Note: the PDK is modified. The flow below ran on IHP SG13G2 with a modified .lib file, in which the cells' delays, pin capacitances and power were randomly rescaled. The results are therefore not those of the original IHP SG13G2. The other PDK files (.lef, .gds, wire RC) are unchanged.

<file path="config.mk">
export PLATFORM = ihp-sg13g2
export DESIGN_NAME = dmem_arbiter
export DESIGN_NICKNAME = d
export VERILOG_FILES = /design/src/rtl/dmem_arb_pkg.sv /design/src/rtl/rr_arb2.sv /design/src/rtl/dmem_arbiter.sv
export SDC_FILE = /design/constraint.sdc
export NUM_CORES = 1
export LEC_CHECK = 0
export BUFFER_PORTS_ARGS = -buffer_cell sg13g2_buf_2
export CAP_MARGIN = 10
export CORE_UTILIZATION = 40
export DETAILED_ROUTE_END_ITERATION = 10
export LIB_FILES = /design/modified/sg13g2_stdcell_typ_1p20V_25C.lib
export PLACE_DENSITY = 0.8
export RECOVER_POWER = 100
export SYNTH_ARGS = -nofsm -noshare
export SYNTH_HDL_FRONTEND = slang
export SYNTH_HIERARCHICAL = 1
export SYNTH_SLANG_ARGS = --single-unit
</file>
<file path="constraint.sdc">
create_clock -name clk -period 1.65 [get_ports clk]
set_input_delay 0.0825 -clock clk [delete_from_list [all_inputs] [get_ports clk]]
set_output_delay 0.0825 -clock clk [all_outputs]
set_load 0.03 [all_outputs]
</file>
<file path="src/rtl/dmem_arb_pkg.sv">
// Shared types and constants for the two-requester data-memory arbiter.
// Holds the FSM state encoding, load/store width codes and the request error rule.
package dmem_arb_pkg;

  typedef enum logic [1:0] {
    IDLE,
    ISSUE,
    RESP
  } state_t;

  // Load widths; stores reuse the same encodings.
  localparam logic [2:0] LB  = 3'b000;
  localparam logic [2:0] LH  = 3'b001;
  localparam logic [2:0] LW  = 3'b010;
  localparam logic [2:0] LBU = 3'b100;
  localparam logic [2:0] LHU = 3'b101;
  localparam logic [2:0] SB  = LB;
  localparam logic [2:0] SH  = LH;
  localparam logic [2:0] SW  = LW;

  typedef logic req_idx_t;
  localparam req_idx_t REQ_CORE = 1'b0;
  localparam req_idx_t REQ_DBG  = 1'b1;

  // Width/alignment part of the error rule; the range check needs LEN and lives in the top.
  function automatic logic f3_error(input logic [2:0] funct3, input logic [1:0] addr_lo);
    logic err;
    unique case (funct3)
      LB, LBU: err = 1'b0;
      LH, LHU: err = addr_lo[0];
      LW:      err = (addr_lo != 2'b00);
      default: err = 1'b1;
    endcase
    return err;
  endfunction

endpackage

</file>
<file path="src/rtl/rr_arb2.sv">
// Two-way round-robin grant: a lone requester always wins, under contention the
// requester that did not win last time wins. History only moves on acceptance.
module rr_arb2
  import dmem_arb_pkg::*;
(
  input  logic clk,
  input  logic reset,
  input  logic valid0,
  input  logic valid1,
  input  logic accept,
  output logic grant
);

  req_idx_t last_grant;

  always_comb begin
    // NOTE: assign a default before any branch so no path leaves grant unassigned (no latch).
    grant = REQ_CORE;
    if (valid0 && valid1) begin
      grant = (last_grant == REQ_CORE) ? REQ_DBG : REQ_CORE;
    end else if (valid1) begin
      grant = REQ_DBG;
    end
  end

  // NOTE: clocked state uses <= so every flop samples values from before the edge.
  always_ff @(posedge clk) begin
    if (reset) begin
      last_grant <= REQ_DBG;  // core wins the first contention after reset
    end else if (accept) begin
      last_grant <= grant;
    end
  end

endmodule

</file>
<file path="src/rtl/dmem_arbiter.sv">
// Arbitrates the core load/store port and the debug/loader port onto one DMem.
// Every accepted request takes ISSUE then RESP, giving a fixed 2-cycle latency.
module dmem_arbiter
  import dmem_arb_pkg::*;
#(
  parameter int W   = 32,
  parameter int LEN = 100
) (
  input  logic         clk,
  input  logic         reset,

  input  logic         req0_valid,
  input  logic         req0_write,
  input  logic [2:0]   req0_funct3,
  input  logic [W-1:0] req0_addr,
  input  logic [W-1:0] req0_wdata,
  output logic         req0_ready,

  input  logic         req1_valid,
  input  logic         req1_write,
  input  logic [2:0]   req1_funct3,
  input  logic [W-1:0] req1_addr,
  input  logic [W-1:0] req1_wdata,
  output logic         req1_ready,

  output logic         resp0_valid,
  output logic         resp0_err,
  output logic [W-1:0] resp0_rdata,
  output logic         resp1_valid,
  output logic         resp1_err,
  output logic [W-1:0] resp1_rdata,

  output logic [W-1:0] mem_addr,
  output logic [2:0]   mem_funct3,
  output logic [W-1:0] mem_wdata,
  output logic         mem_MemRead,
  output logic         mem_MemWrite,
  input  logic [W-1:0] mem_rdata,

  output logic         core_stall
);

  localparam logic [W-1:0] ADDR_LIMIT = W'(4 * LEN);

  state_t   state;
  req_idx_t r_idx;
  logic     r_write;
  logic     r_err;

  logic     grant;
  logic     can_accept;
  logic     accept;

  logic         sel_write;
  logic [2:0]   sel_funct3;
  logic [W-1:0] sel_addr;
  logic [W-1:0] sel_wdata;
  logic         sel_err;
  logic [W-1:0] resp_data;

  rr_arb2 u_rr_arb2 (
    .clk    (clk),
    .reset  (reset),
    .valid0 (req0_valid),
    .valid1 (req1_valid),
    .accept (accept),
    .grant  (grant)
  );

  // Ready is combinational on valid so a request can be taken in the cycle it appears.
  assign can_accept = !reset && (state == IDLE || state == RESP);
  assign accept     = can_accept && (req0_valid || req1_valid);
  assign req0_ready = accept && (grant == REQ_CORE);
  assign req1_ready = accept && (grant == REQ_DBG);
  assign core_stall = req0_valid && !req0_ready;

  assign sel_write  = (grant == REQ_DBG) ? req1_write  : req0_write;
  assign sel_funct3 = (grant == REQ_DBG) ? req1_funct3 : req0_funct3;
  assign sel_addr   = (grant == REQ_DBG) ? req1_addr   : req0_addr;
  assign sel_wdata  = (grant == REQ_DBG) ? req1_wdata  : req0_wdata;
  assign sel_err    = f3_error(sel_funct3, sel_addr[1:0]) || (sel_addr >= ADDR_LIMIT);

  // Writes and rejected requests return zero data.
  assign resp_data  = (r_err || r_write) ? '0 : mem_rdata;

  always_ff @(posedge clk) begin
    if (reset) begin
      state        <= IDLE;
      r_idx        <= REQ_CORE;
      r_write      <= 1'b0;
      r_err        <= 1'b0;
      mem_addr     <= '0;
      mem_funct3   <= '0;
      mem_wdata    <= '0;
      mem_MemRead  <= 1'b0;
      mem_MemWrite <= 1'b0;
      resp0_valid  <= 1'b0;
      resp0_err    <= 1'b0;
      resp0_rdata  <= '0;
      resp1_valid  <= 1'b0;
      resp1_err    <= 1'b0;
      resp1_rdata  <= '0;
    end else begin
      // Memory command and response are one-cycle pulses; idle value is all zeros.
      mem_addr     <= '0;
      mem_funct3   <= '0;
      mem_wdata    <= '0;
      mem_MemRead  <= 1'b0;
      mem_MemWrite <= 1'b0;
      resp0_valid  <= 1'b0;
      resp0_err    <= 1'b0;
      resp0_rdata  <= '0;
      resp1_valid  <= 1'b0;
      resp1_err    <= 1'b0;
      resp1_rdata  <= '0;

      unique case (state)
        IDLE, RESP: begin
          if (accept) begin
            state        <= ISSUE;
            r_idx        <= grant;
            r_write      <= sel_write;
            r_err        <= sel_err;
            mem_addr     <= sel_addr;
            mem_funct3   <= sel_funct3;
            mem_wdata    <= sel_wdata;
            mem_MemRead  <= !sel_write && !sel_err;
            mem_MemWrite <= sel_write && !sel_err;
          end else begin
            state <= IDLE;
          end
        end
        ISSUE: begin
          state <= RESP;
          if (r_idx == REQ_CORE) begin
            resp0_valid <= 1'b1;
            resp0_err   <= r_err;
            resp0_rdata <= resp_data;
          end else begin
            resp1_valid <= 1'b1;
            resp1_err   <= r_err;
            resp1_rdata <= resp_data;
          end
        end
        default: state <= IDLE;
      endcase
    end
  end

endmodule
</file>
<file path="ihp-sg13g2_excerpts/config.mk">
# From ihp-sg13g2/config.mk (excerpt)
# The design's config.mk overrides what is set with ?=.
export DONT_USE_CELLS += \
sg13g2_lgcp_1 \
sg13g2_sighold \
sg13g2_slgcp_1 \
sg13g2_dfrbp_2
export IO_PLACER_V ?= Metal2
export IO_PLACER_H ?= Metal3
export MIN_ROUTING_LAYER    ?= Metal2
export MAX_ROUTING_LAYER    ?= Metal5
</file>
<file path="ihp-sg13g2_excerpts/tech.lef">
# From ihp-sg13g2/lef/sg13g2_tech.lef (excerpt)
LAYER Metal2
  TYPE ROUTING ;
  DIRECTION VERTICAL ;
  PITCH 0.48 ;
  WIDTH 0.20 ;
END Metal2
LAYER Metal3
  TYPE ROUTING ;
  DIRECTION HORIZONTAL ;
  PITCH 0.42 ;
  WIDTH 0.20 ;
END Metal3
LAYER Metal4
  TYPE ROUTING ;
  DIRECTION VERTICAL ;
  PITCH 0.48 ;
  WIDTH 0.20 ;
END Metal4
LAYER Metal5
  TYPE ROUTING ;
  DIRECTION HORIZONTAL ;
  PITCH 0.42 ;
  WIDTH 0.20 ;
END Metal5
# From ihp-sg13g2/lef/sg13g2_stdcell.lef (excerpt)
SITE CoreSite
  CLASS CORE ;
  SIZE 0.48 BY 3.78 ;
END CoreSite
</file>
<file path="ihp-sg13g2_excerpts/setRC.tcl">
# From ihp-sg13g2/setRC.tcl (excerpt)
# kohm/um and pF/um, for estimates until the routed wires are extracted.
set_layer_rc -layer Metal2 -resistance 2.53519E-03 -capacitance 1.69121E-04
set_layer_rc -layer Metal3 -resistance 1.54329E-03 -capacitance 1.82832E-04
set_layer_rc -layer Metal4 -resistance 6.31424E-04 -capacitance 1.66454E-04
set_layer_rc -layer Metal5 -resistance 6.84051E-04 -capacitance 8.57431E-05
set_wire_rc -signal -resistance 2.07259E-03 -capacitance 1.73072E-04
set_wire_rc -clock -resistance 2.48603E-03 -capacitance 1.44812E-04
</file>
<file path="ihp-sg13g2_excerpts/modified/cells.lib">
/* modified .lib (not the original values) */
/* Excerpt of the modified library that the flow read. Cells: for some kinds of gate, the type with
   the most instances after synthesis (run 1). It also covers part of the worst setup path after
   synthesis (run 1). Some of that path's arcs have their delay table, with only the index points
   near the path's slews and loads. Further tables are examples, with their first few index points
   only. Everything else is left out. */
/* /design/modified/sg13g2_stdcell_typ_1p20V_25C.lib (modified) */
library (sg13g2_stdcell_typ_1p20V_25C) {
  delay_model : table_lookup;
  capacitive_load_unit (1,pf);
  leakage_power_unit : "1pW";
  time_unit : "1ns";
  voltage_unit : "1V";
  nom_voltage : 1.2;
  power_lut_template (POWER_7x7ds1) {
    variable_1 : input_transition_time;
    variable_2 : total_output_net_capacitance;
  }
  lu_table_template (TIMING_DELAY_7x7ds1) {
    variable_1 : input_net_transition;
    variable_2 : total_output_net_capacitance;
  }
  power_lut_template (passive_POWER_7x1ds1) {
    variable_1 : input_transition_time;
  }
  cell (sg13g2_a21oi_1) {
    area : 9.072;
    cell_leakage_power : 153.399;
    pin (Y) {
      direction : "output";
      function : "!((A1*A2)+B1)";
      max_capacitance : 0.3;
      timing () {
        related_pin : "A1";
        timing_sense : negative_unate;
        timing_type : combinational;
        cell_rise (TIMING_DELAY_7x7ds1) {
          index_1 ("0.0186, 0.0966, 0.174");
          index_2 ("0.001, 0.0234, 0.039");
          values ( \
            "0.0309607, 0.117944, 0.177366", \
            "0.0479475, 0.139367, 0.199069", \
            "0.0572462, 0.157378, 0.21784" \
          );
        }
      }
      internal_power () {
        related_pin : "B1";
        rise_power (POWER_7x7ds1) {
          index_1 ("0.0186, 0.0966, 0.174");
          index_2 ("0.001, 0.0234, 0.039");
          values ( \
            "0.00231502, 0.00277691, 0.0027343", \
            "0.00225366, 0.00252001, 0.00256959", \
            "0.00241263, 0.00244099, 0.00250241" \
          );
        }
      }
    }
    pin (A1) {
      direction : "input";
      capacitance : 0.00250155;
    }
    pin (A2) {
      direction : "input";
      capacitance : 0.00253108;
    }
    pin (B1) {
      direction : "input";
      capacitance : 0.00238898;
    }
  }
  cell (sg13g2_and2_1) {
    area : 9.072;
    cell_leakage_power : 108.712;
    pin (X) {
      direction : "output";
      function : "(A*B)";
      max_capacitance : 0.3;
      timing () {
        related_pin : "B";
        timing_sense : positive_unate;
        timing_type : combinational;
        cell_fall (TIMING_DELAY_7x7ds1) {
          index_1 ("0.0186, 0.0966, 0.174");
          index_2 ("0.001, 0.0234, 0.039");
          values ( \
            "0.0522281, 0.10027, 0.130065", \
            "0.082761, 0.131764, 0.161682", \
            "0.102733, 0.152882, 0.182901" \
          );
        }
      }
    }
    pin (A) {
      direction : "input";
      capacitance : 0.00195777;
    }
    pin (B) {
      direction : "input";
      capacitance : 0.00195281;
    }
  }
  cell (sg13g2_buf_1) {
    area : 7.2576;
    cell_leakage_power : 77.2219;
    pin (X) {
      direction : "output";
      function : "A";
      max_capacitance : 0.3;
      timing () {
        related_pin : "A";
        timing_sense : positive_unate;
        timing_type : combinational;
        cell_fall (TIMING_DELAY_7x7ds1) {
          index_1 ("0.0186, 0.0966, 0.174");
          index_2 ("0.001, 0.0234, 0.039");
          values ( \
            "0.0353079, 0.072287, 0.0956586", \
            "0.0572725, 0.0952311, 0.118647", \
            "0.0706321, 0.109521, 0.13301" \
          );
        }
      }
    }
    pin (A) {
      direction : "input";
      capacitance : 0.00233129;
    }
  }
  cell (sg13g2_dfrbpq_1) {
    area : 48.9888;
    cell_leakage_power : 352.256;
    pin (Q) {
      direction : "output";
      function : "IQ";
      max_capacitance : 0.3;
      timing () {
        related_pin : "CLK";
        timing_sense : non_unate;
        timing_type : rising_edge;
        cell_rise (TIMING_DELAY_7x7ds1) {
          index_1 ("0.0186, 0.0966");
          index_2 ("0.001, 0.0234, 0.039");
          values ( \
            "0.121923, 0.172814, 0.2066", \
            "0.151229, 0.202568, 0.236445" \
          );
        }
      }
    }
    pin (CLK) {
      direction : "input";
      capacitance : 0.00199417;
      internal_power () {
        rise_power (passive_POWER_7x1ds1) {
          index_1 ("0.0186, 0.0966, 0.174");
          values ( \
            "0.0175644, 0.0169502, 0.0169922" \
          );
        }
      }
    }
    pin (D) {
      direction : "input";
      capacitance : 0.00102213;
    }
    pin (RESET_B) {
      direction : "input";
      capacitance : 0.0036624;
    }
    ff (IQ,IQN) {
      clear : "RESET_B'";
      clocked_on : "CLK";
      next_state : "D";
    }
  }
  cell (sg13g2_inv_1) {
    area : 5.4432;
    cell_leakage_power : 56.0728;
    pin (Y) {
      direction : "output";
      function : "!(A)";
      max_capacitance : 0.3;
      timing () {
        related_pin : "A";
        timing_sense : negative_unate;
        timing_type : combinational;
        cell_rise (TIMING_DELAY_7x7ds1) {
          index_1 ("0.0186, 0.0966");
          index_2 ("0.001, 0.0234");
          values ( \
            "0.0164518, 0.0679175", \
            "0.0318667, 0.101903" \
          );
        }
      }
    }
    pin (A) {
      direction : "input";
      capacitance : 0.00232263;
    }
  }
  cell (sg13g2_mux2_1) {
    area : 18.144;
    cell_leakage_power : 349.801;
    pin (X) {
      direction : "output";
      function : "(!S*A0)+(S*A1)";
      max_capacitance : 0.3;
      timing () {
        related_pin : "A0";
        timing_sense : positive_unate;
        timing_type : combinational;
        cell_rise (TIMING_DELAY_7x7ds1) {
          index_1 ("0.0186, 0.0966");
          index_2 ("0.001, 0.0234");
          values ( \
            "0.0474351, 0.0898365", \
            "0.068758, 0.111359" \
          );
        }
      }
    }
    pin (A0) {
      direction : "input";
      capacitance : 0.002002;
    }
    pin (A1) {
      direction : "input";
      capacitance : 0.00207692;
    }
    pin (S) {
      direction : "input";
      capacitance : 0.00363622;
    }
  }
  cell (sg13g2_nand2_1) {
    area : 7.2576;
    cell_leakage_power : 100.745;
    pin (Y) {
      direction : "output";
      function : "!(A*B)";
      max_capacitance : 0.3;
    }
    pin (A) {
      direction : "input";
      capacitance : 0.00230874;
    }
    pin (B) {
      direction : "input";
      capacitance : 0.0023825;
    }
  }
  cell (sg13g2_nand2_2) {
    area : 10.8864;
    pin (Y) {
      direction : "output";
      function : "!(A*B)";
      max_capacitance : 0.6;
      timing () {
        related_pin : "A";
        timing_sense : negative_unate;
        timing_type : combinational;
        cell_fall (TIMING_DELAY_7x7ds1) {
          index_1 ("0.0186, 0.0966, 0.174");
          index_2 ("0.001, 0.0468");
          values ( \
            "0.0180433, 0.0835165", \
            "0.0316317, 0.110425", \
            "0.0392986, 0.133798" \
          );
        }
      }
    }
    pin (A) {
      direction : "input";
      capacitance : 0.0044733;
    }
    pin (B) {
      direction : "input";
      capacitance : 0.0045705;
    }
  }
  cell (sg13g2_nor2_1) {
    area : 7.2576;
    cell_leakage_power : 80.4358;
    pin (Y) {
      direction : "output";
      function : "!(A+B)";
      max_capacitance : 0.3;
      timing () {
        related_pin : "A";
        timing_sense : negative_unate;
        timing_type : combinational;
        cell_rise (TIMING_DELAY_7x7ds1) {
          index_1 ("0.0186, 0.0966");
          index_2 ("0.0234, 0.039");
          values ( \
            "0.166, 0.252188", \
            "0.195878, 0.282356" \
          );
        }
      }
      internal_power () {
        related_pin : "B";
        rise_power (POWER_7x7ds1) {
          index_1 ("0.0186, 0.0966");
          index_2 ("0.001, 0.0234, 0.039");
          values ( \
            "0.00229732, 0.00272701, 0.00272959", \
            "0.00221153, 0.00246651, 0.00250304" \
          );
        }
      }
    }
    pin (A) {
      direction : "input";
      capacitance : 0.00246295;
    }
    pin (B) {
      direction : "input";
      capacitance : 0.00236444;
    }
  }
  cell (sg13g2_o21ai_1) {
    area : 9.072;
    cell_leakage_power : 101.312;
    pin (Y) {
      direction : "output";
      function : "!((A1+A2)*B1)";
      max_capacitance : 0.3;
      timing () {
        related_pin : "A1";
        timing_sense : negative_unate;
        timing_type : combinational;
        cell_rise (TIMING_DELAY_7x7ds1) {
          index_1 ("0.0186, 0.0966");
          index_2 ("0.001, 0.0234, 0.039");
          values ( \
            "0.043447, 0.145358, 0.21514", \
            "0.0619764, 0.166421, 0.236387" \
          );
        }
      }
    }
    pin (A1) {
      direction : "input";
      capacitance : 0.00340527;
    }
    pin (A2) {
      direction : "input";
      capacitance : 0.00337401;
    }
    pin (B1) {
      direction : "input";
      capacitance : 0.00324173;
    }
  }
  cell (sg13g2_or3_1) {
    area : 12.7008;
    cell_leakage_power : 108.511;
    pin (X) {
      direction : "output";
      function : "(A+B+C)";
      max_capacitance : 0.3;
      timing () {
        related_pin : "A";
        timing_sense : positive_unate;
        timing_type : combinational;
        cell_rise (TIMING_DELAY_7x7ds1) {
          index_1 ("0.0186, 0.0966, 0.174");
          index_2 ("0.001, 0.0234");
          values ( \
            "0.0445439, 0.0912159", \
            "0.072755, 0.119699", \
            "0.0919349, 0.139633" \
          );
        }
      }
    }
    pin (A) {
      direction : "input";
      capacitance : 0.0022051;
    }
    pin (B) {
      direction : "input";
      capacitance : 0.00214849;
    }
    pin (C) {
      direction : "input";
      capacitance : 0.00204262;
    }
  }
  cell (sg13g2_tiehi) {
    area : 7.2576;
    cell_leakage_power : 40.6463;
    pin (L_HI) {
      direction : "output";
      function : "1";
    }
  }
}
</file>
# results with the modified .lib
# == Word level (Yosys, flattened, before mapping) ==
# Cells that the tools add are included.
# Widths: inputs -> output; s select.
# totals
register_bits,143
latchBits,0
ram_bits,0
romBits,0
elab_cells,68
n_memories,0
# classes
add_sub_neg,0
n_mul,0
div,0
magnitude_cmp,1
n_eq_ne,6
n_shift,0
n_mux,13
bitwise_logic,5
reduce_logical,27
# op_table
cell,n
$mux 32,3
$ge 32x9->1 const B,1
$reduce_or 3->1,3
$logic_and 1x1->1,8
$reduce_or 2->1,4
$mux 1,7
$eq 3x3->1 const B,2
$not 1->1,5
$logic_not 1->1,4
$logic_or 1x1->1,4
$pmux 2 s2,1
$eq 3x1->1 const B,1
$eq 3x2->1 const B,1
$logic_not 3->1,1
$mux 3,1
$pmux 1 s3,1
$eq 2x1->1 const B,1
$eq 2x2->1 const B,1
$logic_not 2->1,1
$reduce_and 2->1,1
$reduce_bool 2->1,1

# == Logic depth before layout (Yosys ltp) ==
# Gate-level depths: netlist (run 1).
# logic_depth
word_depth,9
ltp_mapped,8
depth_no_buf,7

# == Modules after synthesis ==
# The synthesis (run 1) kept the hierarchy.
# by_module_without_submodules
mod,instances,cells_each,area_each_um2,seq_area_each_um2
dmem_arbiter,1,531,10304.0,6956.4
rr_arb2,1,8,114.3,49.0

# == Least setup slack after synthesis (run 1) ==
# No wires, ideal clock.
# synth_timing
path_type,reg2out
from,reg u_rr_arb2.last_grant
to,out core_stall
arrival_ps,804
required_ps,1567
path_slack_ps,763
path_stages_with_launch,7
path_cell_list,dfrbpq_1 > nand2_2 > and2_1 > buf_1 > buf_1 > nor2_1 > nor2b_1
# synth_via
elab_chain_cells,6
# synth_rtl
element,line,rtl
start: declaration,rr_arb2.sv:14,req_idx_t last_grant;
start signal: assignment,rr_arb2.sv:31,last_grant <= grant;
$mux 1,rr_arb2.sv:20,grant = (last_grant == REQ_CORE) ? REQ_DBG : REQ_CORE;
$mux 1,rr_arb2.sv:19,if (valid0 && valid1) begin
named net grant,dmem_arbiter.sv:50,logic grant;
$not 1->1,dmem_arbiter.sv:73,assign req0_ready = accept && (grant == REQ_CORE);
$logic_and 1x1->1,dmem_arbiter.sv:73,
named net req0_ready,dmem_arbiter.sv:17,"output logic req0_ready,"
$logic_not 1->1,dmem_arbiter.sv:75,assign core_stall = req0_valid && !req0_ready;
$logic_and 1x1->1,dmem_arbiter.sv:75,
end: declaration,dmem_arbiter.sv:40,output logic core_stall
# The timed path passes the listed nets, and every way through them passes these cells.

# == Final worst setup path (run 1) ==
# layout_timing
from,in reset
to,out core_stall
# layout_via
elab_chain_cells,6
# layout_rtl
element,line,rtl
start: declaration,dmem_arbiter.sv:10,"input logic reset,"
$logic_not 1->1,dmem_arbiter.sv:71,assign can_accept = !reset && (state == IDLE || state == RESP);
$logic_and 1x1->1,dmem_arbiter.sv:71,
$logic_and 1x1->1,dmem_arbiter.sv:72,assign accept = can_accept && (req0_valid || req1_valid);
$logic_and 1x1->1,dmem_arbiter.sv:73,
$logic_not 1->1,dmem_arbiter.sv:75,
$logic_and 1x1->1,dmem_arbiter.sv:75,
# No other way between the ends.

# == The excerpt's cells in the synthesized netlist (run 1) ==
# synth_cells_by_type
lib_cell,n,total_area_um2
dfrbpq_1,143,7005.4
nor2_1,136,987.0
a21oi_1,68,616.9
and2_1,68,616.9
nand2_1,37,268.5
buf_1,25,181.4
inv_1,8,43.5
o21ai_1,4,36.3
mux2_1,3,54.4
nand2_2,2,21.8
tiehi,2,14.5
or3_1,1,12.7
types not in the excerpt (16),42,558.8
all cells,539,10418.3

# == Slew, load and delay along the worst setup path after synthesis (run 1) ==
# No wires, ideal clock.
# synth_path_start
path_type,reg2out
launch_clk_at_ns,0.0000
# synth_path_arcs
lib_cell,pins,edges,in_slew_ns,fanout,load_cap_pF,arc_delay_ns,t_out_ns
dfrbpq_1,CLK->Q,rise->rise,0.0000,2,0.0093,0.1338,0.1338
nand2_2,A->Y,rise->fall,0.0383,2,0.0042,0.0263,0.1601
and2_1,B->X,fall->fall,0.0189,3,0.0070,0.0653,0.2254
buf_1,A->X,fall->fall,0.0280,10,0.0234,0.0751,0.3005
buf_1,A->X,fall->fall,0.0536,10,0.0204,0.0776,0.3781
nor2_1,A->Y,fall->rise,0.0479,2,0.0324,0.2272,0.6052
nor2b_1,A->Y,rise->fall,0.2690,1,0.0300,0.1992,0.8044
# synth_path_end
arrival_ns,0.8044
required_ns,1.5675
path_slack_ns,0.7631

# results with the modified .lib
==> results.json, run 1 <==
{
  "critPathArrivalTime_ps": 1140,
  "synth_area_um2": 10400,
  "die_height_um": 196,
  "status": "finished, violations left",
  "wl_metal4_um": 1320,
  "ys_types": 28,
  "yosysTopAreaCell": "dfrbpq_1",
  "rsz0062_at_grt": "false",
  "crit_required_ps": 1570,
  "worst_pin_slew_ps": 269,
  "synth_seq_cells": 143,
  "drive_above_1_share_pct": 19.6,
  "num_tap_cells": 0,
  "wirelength_metal2_um": 17000,
  "fin_crit_ps": 1220,
  "clk_pin_slew_ps": 20,
  "gp_congestion": 0.627,
  "synthFlopType": "dfrbpq_1",
  "cp_max_fo": 8,
  "final.setup.tns_ps": 0,
  "setup_viol": 0,
  "antenna_found_initial": 0,
  "p_per_area_nw_per_um2": 719,
  "fin_crit_sh_pct": 74.2,
  "viasPerCell": 4.89,
  "hold_path.class": "primary input to flop",
  "ant_nets": 0,
  "maxCapViolations": 0,
  "finalClockSkew_ps": 12.1,
  "holdWs_ps": 11.7,
  "cts_buffer_depth": 3,
  "htreeDepth": 5,
  "power_leakage_nw": 472,
  "synthTopCellsByCount": "dfrbpq_1 (143), nor2_1 (136), a21oi_1 (68), and2_1 (68), nand2_1 (37)",
  "hold_viol_final": 0,
  "cts_buffers": 49,
  "cts_tree": "built",
  "syn_inst": 539,
  "synth_most_common_cell": "dfrbpq_1",
  "cts_root_buffer": "buf_8",
  "synthTopCellsByArea": "dfrbpq_1 (67%), nor2_1 (9.5%), a21oi_1 (5.9%)",
  "overflow": 0,
  "r2r_setup_slack_ps": 620,
  "n_antenna_cell": 0,
  "ys_seq_area_share_pct": 67.2,
  "core_um2": 25500,
  "first_iter_violations": 336,
  "grtUsageTotal_pct": 11.1,
  "drt-wirelength-per-cell_um": 27.2,
  "critPathKind": "primary input to output port",
  "cp-end-kind": "output port",
  "metal3_length_um": 13700,
  "yosysTopAreaCellShare_pct": 67.2,
  "dieArea_um2": 38600,
  "slew_headroom_pct": 89.3,
  "wl_um": 32000,
  "final_nets": 1333,
  "irDropWorstVdd_mv": 8.15,
  "drv_fanout": 1,
  "ctsResizeCount": 0,
  "synthToLayoutAreaGrowth_pct": 67.0,
  "initial_utilization_pct": 40.8,
  "insertion_delay_ps": 240,
  "holdBufCountCts": 103,
  "ios": 312,
  "vias": 5744,
  "grt_pass1_vias": 5934,
  "rows": 42,
  "grt_first_pass_wirelength_um": 47100,
  "dp_hpwl_um": 22600,
  "start_kind": "primary input",
  "die_w_um": 196,
  "portBuffers": 311,
  "violations": "fanout limit",
  "final_max_slew_viol_count": 0,
  "grt_max_degree": 17,
  "drt_pass1_iterations": 5,
  "postCtsSetupRepairBufs": 0,
  "synth_warnings": 4,
  "clock.fmax_ghz": 0.817,
  "drc_errors": 0,
  "syn_avg_cell_area_um2": 19.3,
  "numClockSinks": 143
}
==> logic make-up after synthesis <==
logic type,Yosys count,share of synthesized area (%)
buffers and inverters,41,3.15
flip-flops,143,67.2
AO/OA/AOI/OAI,74,6.55
AND/OR/NAND/NOR,276,22.4
multiplexers,3,0.522
other,2,0.139
==> layout make-up <==
class / instances / area, um^2
clock buffers: 64 / 1610
fillers: 1189 / 8120
inverters: 9 / 49.0
multi-input cells: 353 / 3060
flip-flops and latches: 143 / 7010
tie cells: 143 / 1040
repair buffers: 462 / 4640
==> worst max-delay path, cell delays in order <==
cell and delay (ps):
dlygate4sd3_1 250, buf_1 80, nor2_1 110, nand2_1 110, buf_1 110, buf_1 110, nor2_1 120, nor2b_1 70
buf_1 90
==> placed cells by master, fill, tap and decap left out <==
master,count
buf_1,199
buf_2,170
dfrbpq_1,143
tiehi,143
nor2_1,136
dlygate4sd3_1,108
and2_1,68
a21oi_1,68
nand2_1,39
buf_8,33
buf_16,16
inv_1,9
nor4_2,9
nor3_1,6
o21ai_1,4
nor4_1,4
nor2b_1,3
mux2_1,3
nand3_1,3
nand2b_1,2
nand4_1,2
or2_1,1
or3_1,1
and3_1,1
a221oi_1,1
nor2_2,1
a21oi_2,1
==> power breakdown <==
| group | total, mW | internal [mW] | switching [mW] |
|---|---|---|---|
| clock | 3.92 | 2.75 | 1.16 |
| sequential | 7.77 | 7.74 | 0.0220 |
| combinational | 0.838 | 0.390 | 0.448 |
==> per-stage QoR <==
step	total power [mW]	utilization [%]	instances	setup slack [ps]	instance area, um^2
finish	12.5	68.2	1174	426	17400
global route	12.8	68.2	1174	316	17400
CTS	12.5	68.9	1169	461	17600
detailed placement	8.48	56.0	1002	704	14300
global placement	8.47	56.0	1002	735	14300
floorplan	8.16	-	680	763	11400
==> path summary, 6_finish.rpt <==
check             depth (start not counted)            startpoint             to
setup / recovery                          9                 reset     core_stall
hold / removal                            3        req0_funct3[2]  mem_funct3[2]
setup reg to reg                          8  u_rr_arb2/last_grant  mem_wdata[22]
hold reg to reg                           1              state[1]       state[1]
==> flip-flops by register name, indices dropped and copies added (netlist names), 2 cells and up <==
signal       count
mem_addr        32
mem_funct3       3
mem_wdata       32
resp0_rdata     32
resp1_rdata     32
state            2
==> routing by layer <==
metal	global-route usage (%)	part of all wire (%)
Metal4	0.219	4.1
Metal5	0	0
Metal2	29.1	53
Metal3	16.5	43
Power figures use the tool's default switching activity.
==> inputs of run 2 (changes only) <==
--- a/config.mk
+++ b/config.mk
@@ -10,7 +10,7 @@
 export CORE_UTILIZATION = 40
 export DETAILED_ROUTE_END_ITERATION = 10
 export LIB_FILES = /design/modified/sg13g2_stdcell_typ_1p20V_25C.lib
-export PLACE_DENSITY = 0.8
+export PLACE_DENSITY = 0.83
 export RECOVER_POWER = 100
 export SYNTH_ARGS = -nofsm -noshare
 export SYNTH_HDL_FRONTEND = slang
==> constraint.sdc (replaced) <==
create_clock -name clk -period 1.1 [get_ports clk]
set_input_delay 0.055 -clock clk [delete_from_list [all_inputs] [get_ports clk]]
set_output_delay 0.055 -clock clk [all_outputs]
set_load 0.03 [all_outputs]
# results with the modified .lib
==> run 2 against run 1 <==
Compared with the run above:
- via count grew 8.6%
- flip-flop and latch count is the same
- register-to-register slack lost 590 ps
- sequential power grew 49%
- worst hold slack gained 1.0 ps
- clock-buffer cell count is the same
- the run still ends with fanout limit unresolved
- die area is the same
- critical path depth is the same
- worst setup slack lost 400 ps
- sequential share of layout area shrank 1.8 points
- core utilization grew 3.1 points
==> results.json, run 2 (synthesized netlist as in run 1, its figures left out) <==
{
  "die_w_um": 196,
  "r2r_setup_slack_ps": 30,
  "maxCapViolations": 0,
  "finalClockSkew_ps": 15.8,
  "nFillCells": 1122,
  "drc_errors": 0,
  "ant_nets": 0,
  "grt_first_pass_wirelength_um": 50500,
  "viasPerCell": 5.10,
  "fin_area_um2": 18200,
  "holdWs_ps": 12.7,
  "overflow": 0,
  "layout_common_cells": "buf_1 (190), buf_2 (182), dlygate4sd3_1 (154), dfrbpq_1 (143), tiehi (143)",
  "slew_headroom_pct": 89.6,
  "fin_crit_sh_pct": 97.2,
  "busiest_layer": "Metal2",
  "start_kind": "flop",
  "cp_max_fo": 8,
  "fin_crit_ps": 1070,
  "synthToLayoutAreaGrowth_pct": 74.7,
  "use_metal2_pct": 31.0,
  "gp_congestion": 0.634,
  "cts_tree": "built",
  "htreeDepth": 5,
  "critPathArrivalTime_ps": 1190,
  "vias": 6239,
  "clock.fmax_ghz": 0.935,
  "irDropWorstVdd_mv": 15.7,
  "setup_viol": 0,
  "multi_input_area_um2": 3040,
  "drt_pass1_iterations": 4,
  "drt-wirelength-per-cell_um": 28.8,
  "final_nets": 1383,
  "cts_root_buffer": "buf_8",
  "worst_pin_slew_ps": 262,
  "portBuffers": 311,
  "layout_commonest_cell": "buf_1",
  "core_um2": 25500,
  "first_iter_violations": 412,
  "postCtsSetupRepairBufs": 0,
  "final.setup.tns_ps": 0,
  "ios": 312,
  "num_tap_cells": 0,
  "status": "finished, violations left",
  "power_leakage_nw": 447,
  "use_metal4_pct": 1.01,
  "hold_path.class": "primary input to flop",
  "final_max_slew_viol_count": 0,
  "grtUsageTotal_pct": 11.8,
  "violations": "fanout limit",
  "antenna_found_initial": 0,
  "crit_required_ps": 1220,
  "dp_hpwl_um": 22400,
  "dieArea_um2": 38600,
  "grt_pass1_vias": 6217,
  "n_antenna_cell": 0,
  "rows": 42,
  "initial_utilization_pct": 40.8,
  "cts_buffers": 49,
  "wl_um": 35300,
  "numClockSinks": 143,
  "p_per_area_nw_per_um2": 1050,
  "die_height_um": 196,
  "cp-end-kind": "flop",
  "critPathKind": "flop to flop",
  "cts_buffer_depth": 3,
  "regArea_um2": 7010,
  "drive_above_1_share_pct": 20.0,
  "grtUsagemetal3_pct": 17.1,
  "drv_fanout": 1,
  "clk_pin_slew_ps": 10,
  "placed_area_um2": 14400,
  "insertion_delay_ps": 240,
  "fin_util_pct": 71.3,
  "grt_max_degree": 17,
  "hold_viol_final": 0
}
==> run 2: cell count changes in the layout (fill, tap and decap cells not counted), sizes merged <==
cell and delta:
dlygate4sd3 +46, buf +4
==> run 2: power by group <==
group          total, mW  internal (mW)  switching, mW
clock               5.90           4.13           1.77
combinational       1.48          0.739          0.737
sequential          11.6           11.6         0.0344
==> run 2: worst max-delay path: stages (launching register included) <==
cell	delay [ps]
dfrbpq_1	140
nand2_2	30
and2_2	90
inv_2	70
buf_2	90
buf_1	70
buf_2	80
a21oi_1	40
dlygate4sd3_1	270
nor2_1	80
==> run 2: area by class of cell <==
cell class	instances	share of cell area, %
inverter	9	0.289
sequential	143	38.5
clock buffer	64	8.86
multi-input combinational	353	16.7
tie	143	5.70
timing repair buffer	512	29.9
==> run 2: path summary, 6_finish.rpt <==
path                                      end            startpoint  cells past startpoint
worst min-delay path            mem_funct3[0]        req1_funct3[0]                      4
worst max-delay path             mem_wdata[9]  u_rr_arb2/last_grant                      9
worst max register to register   mem_wdata[9]  u_rr_arb2/last_grant                      9
worst min register to register       state[1]              state[1]                      1
==> run 2: stage by stage <==
stage               power (mW)  worst slack (ps)  cells
floorplan                 12.2               241    680
detailed placement        12.7               225   1006
global route              19.5             -7.19   1224
finish                    19.0              30.4   1224
CTS                       19.0              5.58   1223
global placement          12.7               260   1006
==> run 2: repair_timing <==
item	4_1_cts	5_1_grt
hold buffers	153	1
endpoints found under the hold margin	136	1
setup endpoints to repair	0	40
gates resized for setup	0	14
==> run 2: metal layers <==
| metal | vias to the layer above | wire length [um] |
|---|---|---|
| Metal3 | 325 | 14400 |
| Metal5 | - | 76 |
| Metal4 | 6 | 2370 |
| Metal2 | 2841 | 18500 |
| Metal1 | 3067 | - |
==> inputs of run 3 (changes only) <==
--- a/config.mk
+++ b/config.mk
@@ -10,7 +10,7 @@
 export CORE_UTILIZATION = 40
 export DETAILED_ROUTE_END_ITERATION = 10
 export LIB_FILES = /design/modified/sg13g2_stdcell_typ_1p20V_25C.lib
-export PLACE_DENSITY = 0.83
+export PLACE_DENSITY = 0.79
 export RECOVER_POWER = 100
 export SYNTH_ARGS = -nofsm -noshare
 export SYNTH_HDL_FRONTEND = slang
# results with the modified .lib
==> run 3 against run 2 <==
Compared with the run above:
- the run still ends with fanout limit unresolved
- design area up 0.53%
- critical path depth unchanged
- die area unchanged
- highest routed layer unchanged
==> results.json, run 3 (synthesized netlist as in run 1, its figures left out) <==
{
  "status": "finished, violations left",
  "violations": "fanout limit",
  "ant_nets": 0,
  "grtUsageTotal_pct": 12.0,
  "drt-wirelength-per-cell_um": 28.2,
  "setup_slack_ps": 26.4,
  "worst_pin_slew_ps": 426,
  "drv_fanout": 1,
  "start_kind": "flop",
  "grt_first_pass_wirelength_um": 50700,
  "final_max_slew_viol_count": 0,
  "vias": 6166,
  "layout_common_cells": "buf_1 (189), buf_2 (180), dlygate4sd3_1 (157), dfrbpq_1 (143), tiehi (143)",
  "pre_cts_ws_ps": 210,
  "dp_hpwl_um": 22700,
  "die_height_um": 196,
  "htreeDepth": 5,
  "grt_pass1_vias": 6463,
  "portBuffers": 311,
  "wl_um": 34600,
  "drc_errors": 0,
  "synthToLayoutAreaGrowth_pct": 75.6,
  "layout_commonest_cell": "buf_1",
  "antenna_found_initial": 0,
  "rows": 42,
  "critPathKind": "flop to flop",
  "hold_path.class": "primary input to flop",
  "grtUsagemetal3_pct": 17.3,
  "first_iter_violations": 326,
  "use_metal4_pct": 1.54,
  "fin_crit_ps": 1070,
  "maxCapViolations": 0,
  "die_w_um": 196,
  "use_metal2_pct": 30.8,
  "nFillCells": 1097,
  "drive_above_1_share_pct": 20.4,
  "gp_congestion": 0.624,
  "fin_crit_sh_pct": 97.6,
  "n_antenna_cell": 0,
  "viasPerCell": 5.03,
  "r2r_setup_slack_ps": 30,
  "power_leakage_nw": 449,
  "final_cell_count_no_fill": 1227,
  "setup_viol": 0,
  "final_nets": 1386,
  "drt_pass1_iterations": 5,
  "crit_required_ps": 1240,
  "clk_pin_slew_ps": 20,
  "cp_max_fo": 8,
  "busiest_layer": "Metal2",
  "initial_utilization_pct": 40.8,
  "numClockSinks": 143,
  "core_um2": 25500,
  "num_tap_cells": 0,
  "ios": 312,
  "cp-end-kind": "flop",
  "cts_tree": "built",
  "irDropWorstVdd_mv": 15.3,
  "insertion_delay_ps": 240,
  "grt_max_degree": 17,
  "final.setup.tns_ps": 0,
  "slew_headroom_pct": 83.0,
  "cts_buffers": 49,
  "dieArea_um2": 38600,
  "hold_viol_final": 0,
  "fin_util_pct": 71.7,
  "clock.fmax_ghz": 0.931,
  "placedCellCount": 1005,
  "cts_root_buffer": "buf_8",
  "overflow": 0,
  "cts_buffer_depth": 3,
  "finalClockSkew_ps": 16.8,
  "power.total_mw": 19.0,
  "critPathArrivalTime_ps": 1220,
  "p_per_area_nw_per_um2": 1040,
  "rsz0062_at_grt": "false"
}
## run 3: layout make-up
type / count / area (um^2) / share of cell area, %
timing repair buffer: 515 / 5520 / 30.2
clock buffer: 64 / 1610 / 8.82
multi-input combinational: 353 / 3070 / 16.8
inverter: 9 / 52.6 / 0.288
sequential: 143 / 7010 / 38.3
tie: 143 / 1040 / 5.67
## run 3: power breakdown
group | switching [mW] | total (mW) | internal, mW
clock | 1.73 | 5.86 | 4.13
sequential | 0.0348 | 11.6 | 11.6
combinational | 0.731 | 1.49 | 0.755
total | 2.49 | 19.0 | 16.5
## run 3: stage by stage
| stage | hold WS (ps) | area [um^2] |
|---|---|---|
| 4_1_cts | 0.130 | 18500 |
| 2_1_floorplan | 101 | 11400 |
| 6_report | 4.81 | 18300 |
| 3_5_place_dp | 167 | 14300 |
| 3_3_place_gp | 164 | 14300 |
| 5_1_grt | 0.625 | 18300 |
## run 3: critical path: stages (launching register included)
cell           delay, ps
dfrbpq_1             140
nand2_2               30
and2_2               120
buf_4                 80
buf_1                 90
buf_2                 90
and2_1                80
a21oi_1               20
nor2_1                80
dlygate4sd3_1        260
## run 3: metal layers
metal   part of all wire (%)  vias up  wire length (um)
Metal5                 0.098        -                34
Metal4                   6.3        6              2190
Metal3                    41      275             14200
Metal2                    53     2816             18200
Metal1                     -     3069                 -
## run 3: path summary, 6_finish.rpt
check / cells past startpoint / endpoint / startpoint
setup / recovery: 9 / mem_addr[14] / u_rr_arb2/last_grant
setup reg to reg: 9 / mem_addr[14] / u_rr_arb2/last_grant
hold / removal: 4 / mem_funct3[0] / req1_funct3[0]
hold reg to reg: 1 / state[1] / state[1]
## run 3: timing repair
action                     in CTS  in global routing
resized for setup               0                 15
hold endpoints to repair      134                  0
hold buffers                  157                  0
setup buffers                   0                  1
setup endpoints to repair       0                 36
